==> config.mk <==
export PLATFORM = ihp-sg13g2
export DESIGN_NAME = mem_arbiter_flat
export DESIGN_NICKNAME = d
export VERILOG_FILES = /design/src/rtl/mem_arbiter_if.sv /design/src/rtl/mem_arbiter.sv /design/src/flat_wrapper.sv
export SDC_FILE = /design/constraint.sdc
export NUM_CORES = 1
export LEC_CHECK = 0
export ABC_AREA = 1
export ABC_CLOCK_PERIOD_IN_PS = 1700
export BUFFER_PORTS_ARGS = -buffer_cell sg13g2_buf_2
export CELL_PAD_IN_SITES_DETAIL_PLACEMENT = 2
export CELL_PAD_IN_SITES_GLOBAL_PLACEMENT = 2
export CORE_MARGIN = 20
export CORE_UTILIZATION = 35
export CTS_BUF_LIST = sg13g2_buf_16
export CTS_CLUSTER_DIAMETER = 150
export DETAILED_ROUTE_END_ITERATION = 12
export PLACE_DENSITY_LB_ADDON = 0.1
export SLEW_MARGIN = 20
export SYNTH_ARGS = -nofsm -noshare
export SYNTH_HDL_FRONTEND = slang
export SYNTH_SLANG_ARGS = --single-unit
export TNS_END_PERCENT = 50
==> constraint.sdc <==
create_clock -name clk -period 1.7 [get_ports clk]
set_input_delay 0.085 -clock clk [delete_from_list [all_inputs] [get_ports clk]]
set_output_delay 0.085 -clock clk [all_outputs]
set_load 0.01 [all_outputs]
==> src/rtl/mem_arbiter_if.sv <==
// Block-transfer handshake bundle: one 128-bit block read or write per
// transaction, completed by a one-cycle ready pulse from the responder.
// The same bundle describes a cache port and the main-memory port.
interface mem_arbiter_if #(
   parameter int ADDR_W = 28,
   parameter int DATA_W = 128
);
   logic              read;
   logic              write;
   logic [ADDR_W-1:0] addr;
   logic [DATA_W-1:0] wdata;
   logic [DATA_W-1:0] rdata;
   logic              ready;

   // Requester: issues the operation, receives data and the completion pulse.
   modport master (
      output read, write, addr, wdata,
      input  rdata, ready
   );

   // Responder: services the operation and returns data and the completion pulse.
   modport slave (
      input  read, write, addr, wdata,
      output rdata, ready
   );
endinterface

==> src/rtl/mem_arbiter.sv <==
// Round-robin arbiter sharing one slow main-memory port between the I-cache
// and the D-cache. One transaction is in flight at a time: IDLE picks a
// requester and registers its operation onto the memory port, WAIT holds it
// until memory completes, RESP pulses the owner's ready for one cycle.
module mem_arbiter #(
   parameter int ADDR_W = 28,
   parameter int DATA_W = 128
) (
   input  logic          clk,
   input  logic          rst,
   mem_arbiter_if.slave  i_port,
   mem_arbiter_if.slave  d_port,
   mem_arbiter_if.master mem
);

   localparam logic [1:0] ST_IDLE = 2'd0;
   localparam logic [1:0] ST_WAIT = 2'd1;
   localparam logic [1:0] ST_RESP = 2'd2;

   localparam logic PORT_I = 1'b0;
   localparam logic PORT_D = 1'b1;

   logic [1:0]        state;
   logic              owner;
   logic              last;

   logic              mem_read_q;
   logic              mem_write_q;
   logic [ADDR_W-1:0] mem_addr_q;
   logic [DATA_W-1:0] mem_wdata_q;

   logic [DATA_W-1:0] i_rdata_q;
   logic [DATA_W-1:0] d_rdata_q;
   logic              i_ready_q;
   logic              d_ready_q;

   logic              i_req;
   logic              d_req;
   logic              grant_valid;
   logic              grant_port;
   logic              sel_read;
   logic              sel_write;
   logic [ADDR_W-1:0] sel_addr;
   logic [DATA_W-1:0] sel_wdata;

   // Grant decision and selection of the winning port's operation.
   always_comb begin
      // NOTE: every signal gets a default before any branch, so no path can
      // leave one unassigned and infer a latch.
      i_req       = i_port.read | i_port.write;
      d_req       = d_port.read | d_port.write;
      grant_valid = i_req | d_req;
      grant_port  = PORT_I;
      if (i_req && d_req) begin
         grant_port = ~last;
      end else if (d_req) begin
         grant_port = PORT_D;
      end

      // Read+write together is illegal and is forwarded as a plain read.
      sel_read  = i_port.read;
      sel_write = i_port.write & ~i_port.read;
      sel_addr  = i_port.addr;
      sel_wdata = i_port.wdata;
      if (grant_port == PORT_D) begin
         sel_read  = d_port.read;
         sel_write = d_port.write & ~d_port.read;
         sel_addr  = d_port.addr;
         sel_wdata = d_port.wdata;
      end
   end

   // Transaction sequencer: grant, memory handshake, response pulse.
   always_ff @(posedge clk) begin
      // NOTE: sequential state uses non-blocking assignments only, so every
      // right-hand side sees the pre-edge value regardless of statement order.
      if (rst) begin
         state       <= ST_IDLE;
         owner       <= PORT_I;
         last        <= PORT_I;
         mem_read_q  <= 1'b0;
         mem_write_q <= 1'b0;
         mem_addr_q  <= '0;
         mem_wdata_q <= '0;
         // NOTE: the returned-data registers are wide, but they drive ports
         // that must read zero out of reset, so they are reset like control.
         i_rdata_q   <= '0;
         d_rdata_q   <= '0;
         i_ready_q   <= 1'b0;
         d_ready_q   <= 1'b0;
      end else begin
         i_ready_q <= 1'b0;
         d_ready_q <= 1'b0;
         case (state)
            ST_IDLE: begin
               if (grant_valid) begin
                  owner       <= grant_port;
                  mem_read_q  <= sel_read;
                  mem_write_q <= sel_write;
                  mem_addr_q  <= sel_addr;
                  mem_wdata_q <= sel_wdata;
                  state       <= ST_WAIT;
               end
            end
            ST_WAIT: begin
               // Requests are not re-sampled here; only memory completion matters.
               if (mem.ready) begin
                  mem_read_q  <= 1'b0;
                  mem_write_q <= 1'b0;
                  if (mem_read_q) begin
                     if (owner == PORT_D) begin
                        d_rdata_q <= mem.rdata;
                     end else begin
                        i_rdata_q <= mem.rdata;
                     end
                  end
                  if (owner == PORT_D) begin
                     d_ready_q <= 1'b1;
                  end else begin
                     i_ready_q <= 1'b1;
                  end
                  state <= ST_RESP;
               end
            end
            ST_RESP: begin
               last  <= owner;
               state <= ST_IDLE;
            end
            default: begin
               state <= ST_IDLE;
            end
         endcase
      end
   end

   assign mem.read     = mem_read_q;
   assign mem.write    = mem_write_q;
   assign mem.addr     = mem_addr_q;
   assign mem.wdata    = mem_wdata_q;

   assign i_port.rdata = i_rdata_q;
   assign i_port.ready = i_ready_q;
   assign d_port.rdata = d_rdata_q;
   assign d_port.ready = d_ready_q;

   // Invariants: one completion pulse at a time, never both memory strobes.
   a_one_ready : assert property (@(posedge clk) disable iff (rst)
      !(i_ready_q && d_ready_q));
   a_one_strobe : assert property (@(posedge clk) disable iff (rst)
      !(mem_read_q && mem_write_q));

endmodule

==> src/flat_wrapper.sv <==
// flat-port wrapper written by rule: the top's interface ports become plain ports
module mem_arbiter_flat 
#(
   parameter int ADDR_W = 28,
   parameter int DATA_W = 128
)
  (clk, rst, i_port_read, i_port_write, i_port_addr, i_port_wdata, i_port_rdata, i_port_ready, d_port_read, d_port_write, d_port_addr, d_port_wdata, d_port_rdata, d_port_ready, mem_read, mem_write, mem_addr, mem_wdata, mem_rdata, mem_ready);
  mem_arbiter_if #(.ADDR_W(ADDR_W), .DATA_W(DATA_W)) i_port_i ();
  mem_arbiter_if #(.ADDR_W(ADDR_W), .DATA_W(DATA_W)) d_port_i ();
  mem_arbiter_if #(.ADDR_W(ADDR_W), .DATA_W(DATA_W)) mem_i ();
  input  logic clk;
  input  logic rst;
  input wire logic [$bits(i_port_i.read)-1:0] i_port_read;
  input wire logic [$bits(i_port_i.write)-1:0] i_port_write;
  input wire logic [$bits(i_port_i.addr)-1:0] i_port_addr;
  input wire logic [$bits(i_port_i.wdata)-1:0] i_port_wdata;
  output wire logic [$bits(i_port_i.rdata)-1:0] i_port_rdata;
  output wire logic [$bits(i_port_i.ready)-1:0] i_port_ready;
  input wire logic [$bits(d_port_i.read)-1:0] d_port_read;
  input wire logic [$bits(d_port_i.write)-1:0] d_port_write;
  input wire logic [$bits(d_port_i.addr)-1:0] d_port_addr;
  input wire logic [$bits(d_port_i.wdata)-1:0] d_port_wdata;
  output wire logic [$bits(d_port_i.rdata)-1:0] d_port_rdata;
  output wire logic [$bits(d_port_i.ready)-1:0] d_port_ready;
  output wire logic [$bits(mem_i.read)-1:0] mem_read;
  output wire logic [$bits(mem_i.write)-1:0] mem_write;
  output wire logic [$bits(mem_i.addr)-1:0] mem_addr;
  output wire logic [$bits(mem_i.wdata)-1:0] mem_wdata;
  input wire logic [$bits(mem_i.rdata)-1:0] mem_rdata;
  input wire logic [$bits(mem_i.ready)-1:0] mem_ready;
  assign i_port_i.read = i_port_read;
  assign i_port_i.write = i_port_write;
  assign i_port_i.addr = i_port_addr;
  assign i_port_i.wdata = i_port_wdata;
  assign i_port_rdata = i_port_i.rdata;
  assign i_port_ready = i_port_i.ready;
  assign d_port_i.read = d_port_read;
  assign d_port_i.write = d_port_write;
  assign d_port_i.addr = d_port_addr;
  assign d_port_i.wdata = d_port_wdata;
  assign d_port_rdata = d_port_i.rdata;
  assign d_port_ready = d_port_i.ready;
  assign mem_read = mem_i.read;
  assign mem_write = mem_i.write;
  assign mem_addr = mem_i.addr;
  assign mem_wdata = mem_i.wdata;
  assign mem_i.rdata = mem_rdata;
  assign mem_i.ready = mem_ready;
  mem_arbiter #(.ADDR_W(ADDR_W), .DATA_W(DATA_W)) u_core (.clk(clk), .rst(rst), .i_port(i_port_i), .d_port(d_port_i), .mem(mem_i));
endmodule
==> results of run 1 <==
-- cell families (layout without fill, tap and decap cells) --
kind of cell | count (synthesis) | in the layout | share of synthesized area, %
other | 1 | 420 | 0.0181
AOI/OAI and AO/OA | 476 | 476 | 10.8
buffers and inverters | 342 | 1713 | 10.9
and+or+nand+nor | 1211 | 1211 | 27.1
DFF | 420 | 420 | 51.2
-- cell type report --
cell class                      instances  area (um2)
Clock inverter                          1        10.9
Inverter                              136         751
Timing Repair Buffer                 1511       15600
Clock buffer                           65        2950
Tie cell                              420        3050
Fill cell                            7311       54400
Sequential cell                       420       20600
Multi-Input combinational cell       1687       15200
-- per-stage QoR --
stage | utilization (%) | cell area, um2
floorplan | - | 43200
global placement | 44.7 | 50300
detailed placement | 44.7 | 50300
CTS | 51.6 | 58000
global route | 51.7 | 58100
finish | 51.7 | 58100
-- critical path, cell delays in order, from the launching register on --
cell and delay [ps]:
dfrbpq_1 230, nor2b_2 160, nor2_2 80, inv_4 80
buf_2 150, buf_1 150, nand2_1 170, a21oi_1 120
dlygate4sd3_1 380
-- what timing repair did --
item / 4_1_cts / 5_1_grt
hold endpoints to repair: 163 / 1
setup endpoints to repair: 0 / 49
resized for setup: 0 / 26
setup buffers: 0 / 2
hold buffers: 290 / 1
-- power by group --
part           switching, mW  internal (mW)
Clock                   3.23           5.57
Sequential             0.313           14.1
Combinational           2.21           1.54
Total                   5.75           21.2
-- flip-flops by register name (all words and copies together) (netlist names) --
register and cells:
u_core.d_port.rdata 128, u_core.d_port.ready 1, u_core.i_port.rdata 128, u_core.i_port.ready 1, u_core.last 1, u_core.mem.addr 28, u_core.mem.read 1, u_core.mem.wdata 128
u_core.mem.write 1, u_core.owner 1, u_core.state 2
-- cells in the final DEF (no fill, tap or decap), types with 3 or more instances in the layout --
master	Yosys	layout
buf_2	29	907
nor2_2	441	442
nand2_1	423	422
dfrbpq_1	420	420
tiehi	1	420
a21oi_1	318	317
dlygate4sd3_1	0	291
buf_1	73	285
nand3_1	258	258
o21ai_1	158	158
inv_1	134	134
nor2_1	77	76
buf_16	24	65
buf_4	15	14
buf_8	65	14
nor3_1	4	4
inv_4	2	3
-- metal layers --
| metal | vias to the layer above | part of all wire (%) | routed length, um | global-route usage, % |
|---|---|---|---|---|
| Metal4 | 16 | 3.5 | 5930 | 1.15 |
| Metal3 | 545 | 45 | 76000 | 23.8 |
| Metal1 | 11408 | - | - | - |
| Metal2 | 11590 | 52 | 87800 | 35.9 |
| Metal5 | - | 0.098 | 166 | 0.0332 |
-- path summary, 6_finish.rpt --
check                     startpoint                       to  slack (ps)  cells after the start
max                      u_core.last    u_core.mem.wdata[112]          60                      8
min                 d_port_wdata[47]     u_core.mem.wdata[47]          70                      3
max reg2reg              u_core.last    u_core.mem.wdata[112]          60                      8
min reg2reg  u_core.i_port.rdata[32]  u_core.i_port.rdata[32]         310                      2
==> impl_metrics.py, run 1 <==
metrics = {
    "status": {
        "status": "finished clean",
    },
    "layout": {
        "syn2layout_area_growth_pct": 44.7,
        "post_layout_nonfiller_instances": 4240,
        "n_antenna_cell": 0,
        "nets": 4685,
        "drive_gt1_share_pct": 34.2,
    },
    "power_and_ir_drop": {
        "p_leak_nw": 3720,
        "ir_worst_vdd_v": 0.0153,
        "finalPower_mw": 27.0,
        "power_density_mw_per_mm2": 464,
    },
    "placed_design": {
        "dpl_worst_slack_ps": 183,
        "gp_congestion": 0.666,
        "dp.cells": 3881,
        "port_buffers": 862,
        "place_hpwl_mm": 123,
    },
    "drt": {
        "antenna_left": 0,
        "vias": 23559,
        "drc_errors": 0,
        "drt-total-wl_mm": 170,
        "first_iter_violations": 1387,
        "first_pass_iters": 5,
        "routedWlPerCell_um": 40.1,
        "vias_per_cell": 5.56,
    },
    "sta": {
        "fin_crit_ps": 1640,
        "finalCritPeriodShare_pct": 96.8,
        "setup_slack_ps": 55.2,
        "hold_viol_final": 0,
        "max_slew.worst_pin.slew_ps": 265,
        "maxSlewViolCount": 0,
        "drv_fanout": 0,
        "slew_headroom_pct": 89.4,
        "max_freq_mhz": 608,
        "holdWs_ps": 74.9,
        "setup_viol": 0,
        "rsz0062_at_grt": "false",
        "setup_tns_ps": 0,
        "fin_skew_ps": 8.25,
    },
    "clock_tree": {
        "clock_path_buffers": 3,
        "h-tree-depth": 3,
        "cts.sinks": 420,
        "numCtsBuffers": 62,
        "clock-root-buffer": "buf_16",
        "cts_tree": "done",
        "clk_pin_slew_worst_paths_ps": 30,
        "clock_latency_ps": 300,
    },
    "global_routing": {
        "grt_max_degree": 9,
        "antenna_found_initial": 1,
        "grt_pass1_wl_mm": 236,
        "track_usage_pct": 14.9,
        "grt_overflow_total": 0,
        "grt_pass1_vias": 26168,
    },
    "worst_setup_path": {
        "critPathMaxFanout": 6,
        "critPathRequiredTime_ps": 1870,
        "cp-end-kind": "flip-flop",
        "cp_data_arrival_time_ps": 1810,
        "crit_type": "reg -> reg",
        "critPathLaunchType": "flip-flop",
    },
    "synthesis": {
        "ys_warn_count": 1,
        "yosysTopAreaCellShare_pct": 51.2,
        "ys.flop_type": "dfrbpq_1",
        "ys_seq_elements": 420,
        "avgSynthCellArea_um2": 16.4,
        "seq_area_frac_synth_pct": 51.2,
        "synth.distinct_cells": 21,
        "synth_area_mm2": 0.0402,
        "syn_inst": 2450,
        "yosysTopAreaCell": "dfrbpq_1",
        "ys_top_cells_by_area": "dfrbpq_1 (51%), nor2_2 (12%), nand2_1 (7.6%)",
        "synth.most_common_cell": "nor2_2",
        "netlist_top_cells_count": "nor2_2 (441), nand2_1 (423), dfrbpq_1 (420)",
    },
    "die": {
        "initial_core_util_pct": 35.7,
        "dieArea_mm2": 0.143,
        "core_area_mm2": 0.113,
        "die_x_um": 379,
        "fp.dieH_um": 379,
        "tapCellCount": 0,
        "core.rowCount": 88,
        "pin_count": 863,
    },
    "worst_hold_path": {
        "hold_class": "in -> reg",
    },
    "flow_run": {
        "maxCapViolCount": 0,
    },
}
Power figures use the tool's default switching activity.
==> run 2, diff against run 1 <==
--- a/config.mk
+++ b/config.mk
@@ -11,7 +11,7 @@
 export CELL_PAD_IN_SITES_DETAIL_PLACEMENT = 2
 export CELL_PAD_IN_SITES_GLOBAL_PLACEMENT = 2
 export CORE_MARGIN = 20
-export CORE_UTILIZATION = 35
+export CORE_UTILIZATION = 25
 export CTS_BUF_LIST = sg13g2_buf_16
 export CTS_CLUSTER_DIAMETER = 150
 export DETAILED_ROUTE_END_ITERATION = 12
==> run 2 against run 1 <==
  * Critical path depth is 2 higher
  * Highest routed layer unchanged
  * First-iteration DRC count is 45% lower
  * Maximum frequency is 0.38% higher
  * Critical endpoint is now u_core.mem.wdata[19]
  * Largest power group unchanged
==> impl_metrics.py, run 2 (same netlist as run 1, synthesis figures left out) <==
metrics = {
    "drt": {
        "vias": 21816,
        "first_pass_iters": 4,
        "routedWlPerCell_um": 36.4,
        "drt-total-wl_mm": 156,
        "wl_metal4_mm": 1.35,
        "wl_metal2_mm": 78.3,
        "antenna_left": 0,
        "vias_per_cell": 5.10,
        "wl_metal3_mm": 76.0,
        "first_iter_violations": 764,
        "drc_errors": 0,
    },
    "worst_setup_path": {
        "critPathLaunchType": "primary input",
        "critPathRequiredTime_ps": 1880,
        "ff2ff_path_depth": 9,
        "r2r-start": "u_core.state[1]",
        "crit_start": "rst",
        "r2r_slack_ps": 90,
        "reg2reg_to": "u_core.mem.addr[9]",
        "cp_data_arrival_time_ps": 1820,
        "crit_type": "in -> reg",
        "critPathMaxFanout": 8,
        "cp-end-kind": "flip-flop",
    },
    "sta": {
        "drv_fanout": 0,
        "finalCritPeriodShare_pct": 96.4,
        "maxSlewViolCount": 0,
        "holdWs_ps": 56.3,
        "max_slew.worst_pin.slew_ps": 275,
        "setup_tns_ps": 0,
        "hold_viol_final": 0,
        "fin_skew_ps": 7.80,
        "setup_slack_ps": 61.3,
        "setup_viol": 0,
        "slew_headroom_pct": 89.0,
        "fin_crit_ps": 1640,
        "max_freq_mhz": 610,
        "rsz0062_at_grt": "false",
    },
    "die": {
        "dieArea_mm2": 0.194,
        "fp.dieH_um": 441,
        "core_area_mm2": 0.159,
        "tapCellCount": 0,
        "initial_core_util_pct": 25.3,
        "pin_count": 863,
        "core.rowCount": 105,
        "die_x_um": 441,
    },
    "placed_design": {
        "dpl_worst_slack_ps": -51.9,
        "place_hpwl_mm": 126,
        "place_area_mm2": 0.0504,
        "dp.cells": 3874,
        "port_buffers": 862,
        "gp_congestion": 0.634,
    },
    "layout": {
        "nets": 4722,
        "syn2layout_area_growth_pct": 46.7,
        "n_antenna_cell": 0,
        "regArea_mm2": 0.0206,
        "final_cell_mix": "buf_2 (928), nor2_2 (442), nand2_1 (423)",
        "final_common_cell": "buf_2",
        "post_layout_nonfiller_instances": 4277,
        "multi_input_area_mm2": 0.0152,
        "final_area_mm2": 0.0589,
        "drive_gt1_share_pct": 34.6,
        "nFillCells": 11029,
        "fin_util_pct": 37.1,
    },
    "power_and_ir_drop": {
        "p_leak_nw": 6520,
        "power_density_mw_per_mm2": 455,
        "ir_worst_vdd_v": 0.0213,
        "finalPower_mw": 26.8,
    },
    "global_routing": {
        "grt_max_degree": 9,
        "track_usage_pct": 10.1,
        "grt_overflow_total": 0,
        "grt_pass1_vias": 25327,
        "grt_pass1_wl_mm": 219,
        "antenna_found_initial": 1,
    },
    "worst_hold_path": {
        "hold_class": "in -> reg",
        "hold_end": "u_core.mem.wdata[119]",
        "hold_depth": 3,
        "min-delay-start": "d_port_wdata[119]",
    },
    "clock_tree": {
        "clock_path_buffers": 3,
        "clock_latency_ps": 300,
        "clk_pin_slew_worst_paths_ps": 30,
        "clock-root-buffer": "buf_16",
        "numCtsBuffers": 62,
        "cts_tree": "done",
        "h-tree-depth": 3,
        "cts.sinks": 420,
    },
    "flow_run": {
        "maxCapViolCount": 0,
    },
    "status": {
        "status": "finished clean",
    },
}
==> run 2: area by class of cell <==
type / count / share of cell area, %
sequential: 420 / 34.9
timing repair buffer: 1548 / 27.8
multi-input combinational: 1687 / 25.8
tie: 420 / 5.17
clock buffer: 65 / 5.00
inverter: 136 / 1.27
clock inverter: 1 / 0.0185
==> run 2: how the worst max path moves through the flow <==
stage | endpoint | slack, ps
3_5_place_dp | u_core.i_port.rdata[3] | -50
5_1_grt | u_core.mem.wdata[13] | 0.5
2_1_floorplan | u_core.i_port.rdata[100] | 620
3_3_place_gp | u_core.i_port.rdata[100] | 60
6_report | u_core.mem.wdata[19] | 60
4_1_cts | u_core.mem.addr[9] | 9
==> run 2: layer usage <==
metal,part of all wire [%],vias up,global-route usage [%]
Metal5,0.0045,-,0
Metal3,49,170,17.9
Metal4,0.87,2,0.0405
Metal2,50,10145,22.7
Metal1,-,11499,-
==> run 2: power by group <==
group	switching, mW	total, mW	internal [mW]
Sequential	0.241	14.3	14.1
Combinational	2.02	3.70	1.69
Clock	3.22	8.79	5.56
==> run 2: worst max-delay path, cell delays in order <==
cell and delay [ps]:
dlygate4sd3_1 400, buf_2 140, inv_1 110, buf_8 130, buf_8 100, buf_2 140
buf_1 180, o21ai_1 70, a21oi_1 80, dlygate4sd3_1 390
==> run 2: what timing repair did <==
item | CTS | global route
resized for setup | 0 | 47
hold endpoints to repair | 197 | 0
endpoints found under the setup margin | 9 | 90
setup buffers | 2 | 1
hold buffers | 335 | 0
==> run 3, diff against run 2 <==
--- a/config.mk
+++ b/config.mk
@@ -5,7 +5,7 @@
 export SDC_FILE = /design/constraint.sdc
 export NUM_CORES = 1
 export LEC_CHECK = 0
-export ABC_AREA = 1
+export ABC_AREA = 0
 export ABC_CLOCK_PERIOD_IN_PS = 1700
 export BUFFER_PORTS_ARGS = -buffer_cell sg13g2_buf_2
 export CELL_PAD_IN_SITES_DETAIL_PLACEMENT = 2
==> run 3 against run 2 <==
  * Final cell count shrank 7.2%
  * Die area fell by 2.2%
  * Sequential share of layout area down 0.38 points
  * Worst setup slack gained 2.1 ps
  * Flip-flop and latch count stayed put
  * Worst hold slack improved by 19 ps
  * Critical path type is now reg -> reg
  * Highest routed layer unchanged
==> impl_metrics.py, run 3 <==
metrics = {
    "status": {
        "status": "finished clean",
    },
    "die": {
        "dieArea_mm2": 0.190,
        "tapCellCount": 0,
        "fp.dieH_um": 436,
        "initial_core_util_pct": 25.2,
        "core.rowCount": 104,
        "die_x_um": 436,
        "pin_count": 863,
        "core_area_mm2": 0.155,
    },
    "synthesis": {
        "yosysTopAreaCell": "dfrbpq_1",
        "syn_inst": 2028,
        "avgSynthCellArea_um2": 19.3,
        "synth.most_common_cell": "nand2_1",
        "ys.flop_type": "dfrbpq_1",
        "yosysTopAreaCellShare_pct": 52.5,
        "seq_area_frac_synth_pct": 52.5,
        "synth.distinct_cells": 28,
        "ys_seq_elements": 420,
        "ys_warn_count": 1,
        "synth_area_mm2": 0.0392,
        "netlist_top_cells_count": "nand2_1 (429), dfrbpq_1 (420), a21oi_2 (330)",
        "ys_top_cells_by_area": "dfrbpq_1 (53%), a21oi_2 (12%), nand2_1 (7.9%)",
    },
    "worst_setup_path": {
        "crit_type": "reg -> reg",
        "critPathRequiredTime_ps": 1890,
        "crit_top_cell": "buf_8",
        "crit_family": "buffers and inverters",
        "r2r_slack_ps": 60,
        "critPathLaunchType": "flip-flop",
        "cp-end-kind": "flip-flop",
        "cp_slowest_cell": "dlygate4sd3_1",
        "critPathMaxFanout": 8,
        "slowest_delay_ps": 400,
        "worstPathCellList": "o21ai_1, and2_2, buf_8, buf_8, buf_2, a21oi_1, a221oi_1, dlygate4sd3_1",
        "critPathBufInv": 4,
        "cp_data_arrival_time_ps": 1830,
    },
    "drt": {
        "antenna_left": 0,
        "first_iter_violations": 976,
        "drc_errors": 0,
        "vias": 20490,
        "routedWlPerCell_um": 37.8,
        "first_pass_iters": 5,
        "drt-total-wl_mm": 150,
        "vias_per_cell": 5.17,
    },
    "sta": {
        "slew_headroom_pct": 86.4,
        "setup_tns_ps": 0,
        "holdWs_ps": 75.8,
        "hold_viol_final": 0,
        "finalCritPeriodShare_pct": 96.3,
        "rsz0062_at_grt": "false",
        "fin_crit_ps": 1640,
        "max_slew.worst_pin.slew_ps": 342,
        "fin_skew_ps": 11.3,
        "setup_viol": 0,
        "setup_slack_ps": 63.4,
        "maxSlewViolCount": 0,
        "max_freq_mhz": 611,
        "drv_fanout": 0,
    },
    "placed_design": {
        "dpl_worst_slack_ps": 11.9,
        "place_area_mm2": 0.0493,
        "gp_congestion": 0.616,
        "port_buffers": 862,
        "place_hpwl_mm": 121,
    },
    "worst_hold_path": {
        "hold_class": "in -> reg",
    },
    "layout": {
        "n_antenna_cell": 0,
        "multi_input_area_mm2": 0.0139,
        "nFillCells": 10447,
        "drive_gt1_share_pct": 41.2,
        "final_area_mm2": 0.0596,
        "syn2layout_area_growth_pct": 52.1,
        "final_common_cell": "buf_2",
        "nets": 4412,
        "regArea_mm2": 0.0206,
        "final_cell_mix": "buf_2 (931), dlygate4sd3_1 (441), nand2_1 (428)",
    },
    "clock_tree": {
        "numCtsBuffers": 62,
        "clock_path_buffers": 3,
        "clock_latency_ps": 300,
        "h-tree-depth": 3,
        "clock-root-buffer": "buf_16",
        "cts_tree": "done",
        "cts.sinks": 420,
        "clk_pin_slew_worst_paths_ps": 30,
    },
    "power_and_ir_drop": {
        "p_leak_nw": 6350,
        "ir_worst_vdd_v": 0.0227,
        "power_density_mw_per_mm2": 445,
    },
    "global_routing": {
        "grt_max_degree": 9,
        "grt_pass1_vias": 23460,
        "track_usage_pct": 9.93,
        "antenna_found_initial": 1,
        "grt_pass1_wl_mm": 210,
        "grt_overflow_total": 0,
    },
    "flow_run": {
        "maxCapViolCount": 0,
    },
}
run 3: kinds of logic (layout without fill, tap and decap cells):
group / after synthesis / count (layout) / share of synthesized area (%)
AO/OA/AOI/OAI: 573 / 573 / 20.0
buffers and inverters: 337 / 1857 / 12.1
flip-flops: 420 / 420 / 52.5
multiplexers: 2 / 2 / 0.0926
other: 1 / 420 / 0.0185
AND/OR/NAND/NOR: 695 / 695 / 15.3
run 3: path summary, 6_finish.rpt:
| check | cells past startpoint | startpoint | end |
|---|---|---|---|
| max reg2reg | 8 | u_core.last | u_core.mem.wdata[4] |
| max | 8 | u_core.last | u_core.mem.wdata[4] |
| min | 3 | d_port_wdata[15] | u_core.mem.wdata[15] |
| min reg2reg | 2 | u_core.d_port.rdata[91] | u_core.d_port.rdata[91] |
run 3: what timing repair did:
action,in CTS,in global routing
resized for setup,0,32
hold endpoints to repair,413,0
endpoints found under the setup margin,0,105
hold buffers,441,0
setup buffers,0,5
run 3: report_power, final:
part	internal (mW)	switching [mW]
clock	5.56	3.24
sequential	14.0	0.188
combinational	1.76	1.74
total	21.3	5.17
run 3: stage by stage:
step           instances  util [%]  total power [mW]
6_report            3967      38.3              26.5
5_1_grt             3967      38.3              27.3
4_1_cts             3962      38.2              26.6
3_5_place_dp        3455      31.7              17.0
3_3_place_gp        3453      31.7              16.9
2_1_floorplan       2447         -              15.6
run 3: per-layer routing:
| layer | vias up | wire [um] | GRT usage [%] |
|---|---|---|---|
| Metal5 | - | 14 | 0 |
| Metal4 | 2 | 1490 | 0.198 |
| Metal3 | 151 | 69100 | 16.3 |
| Metal2 | 9714 | 79500 | 24.0 |
| Metal1 | 10623 | - | - |
run 3: worst reg2reg max path: cells and delay by family, from the launching register on:
family / cells / stage delay, ps
buffers and inverters: 4 / 750
AOI/OAI and AO/OA: 3 / 380
DFF: 1 / 210
and+or+nand+nor: 1 / 190
run 3: cell type report:
cell class	instances	area share [%]
repair buffers	1631	30.6
inverters	160	1.46
clock inverters	1	0.0183
multi-input cells	1270	23.3
tie cells	420	5.11
clock buffers	65	4.95
flip-flops and latches	420	34.5
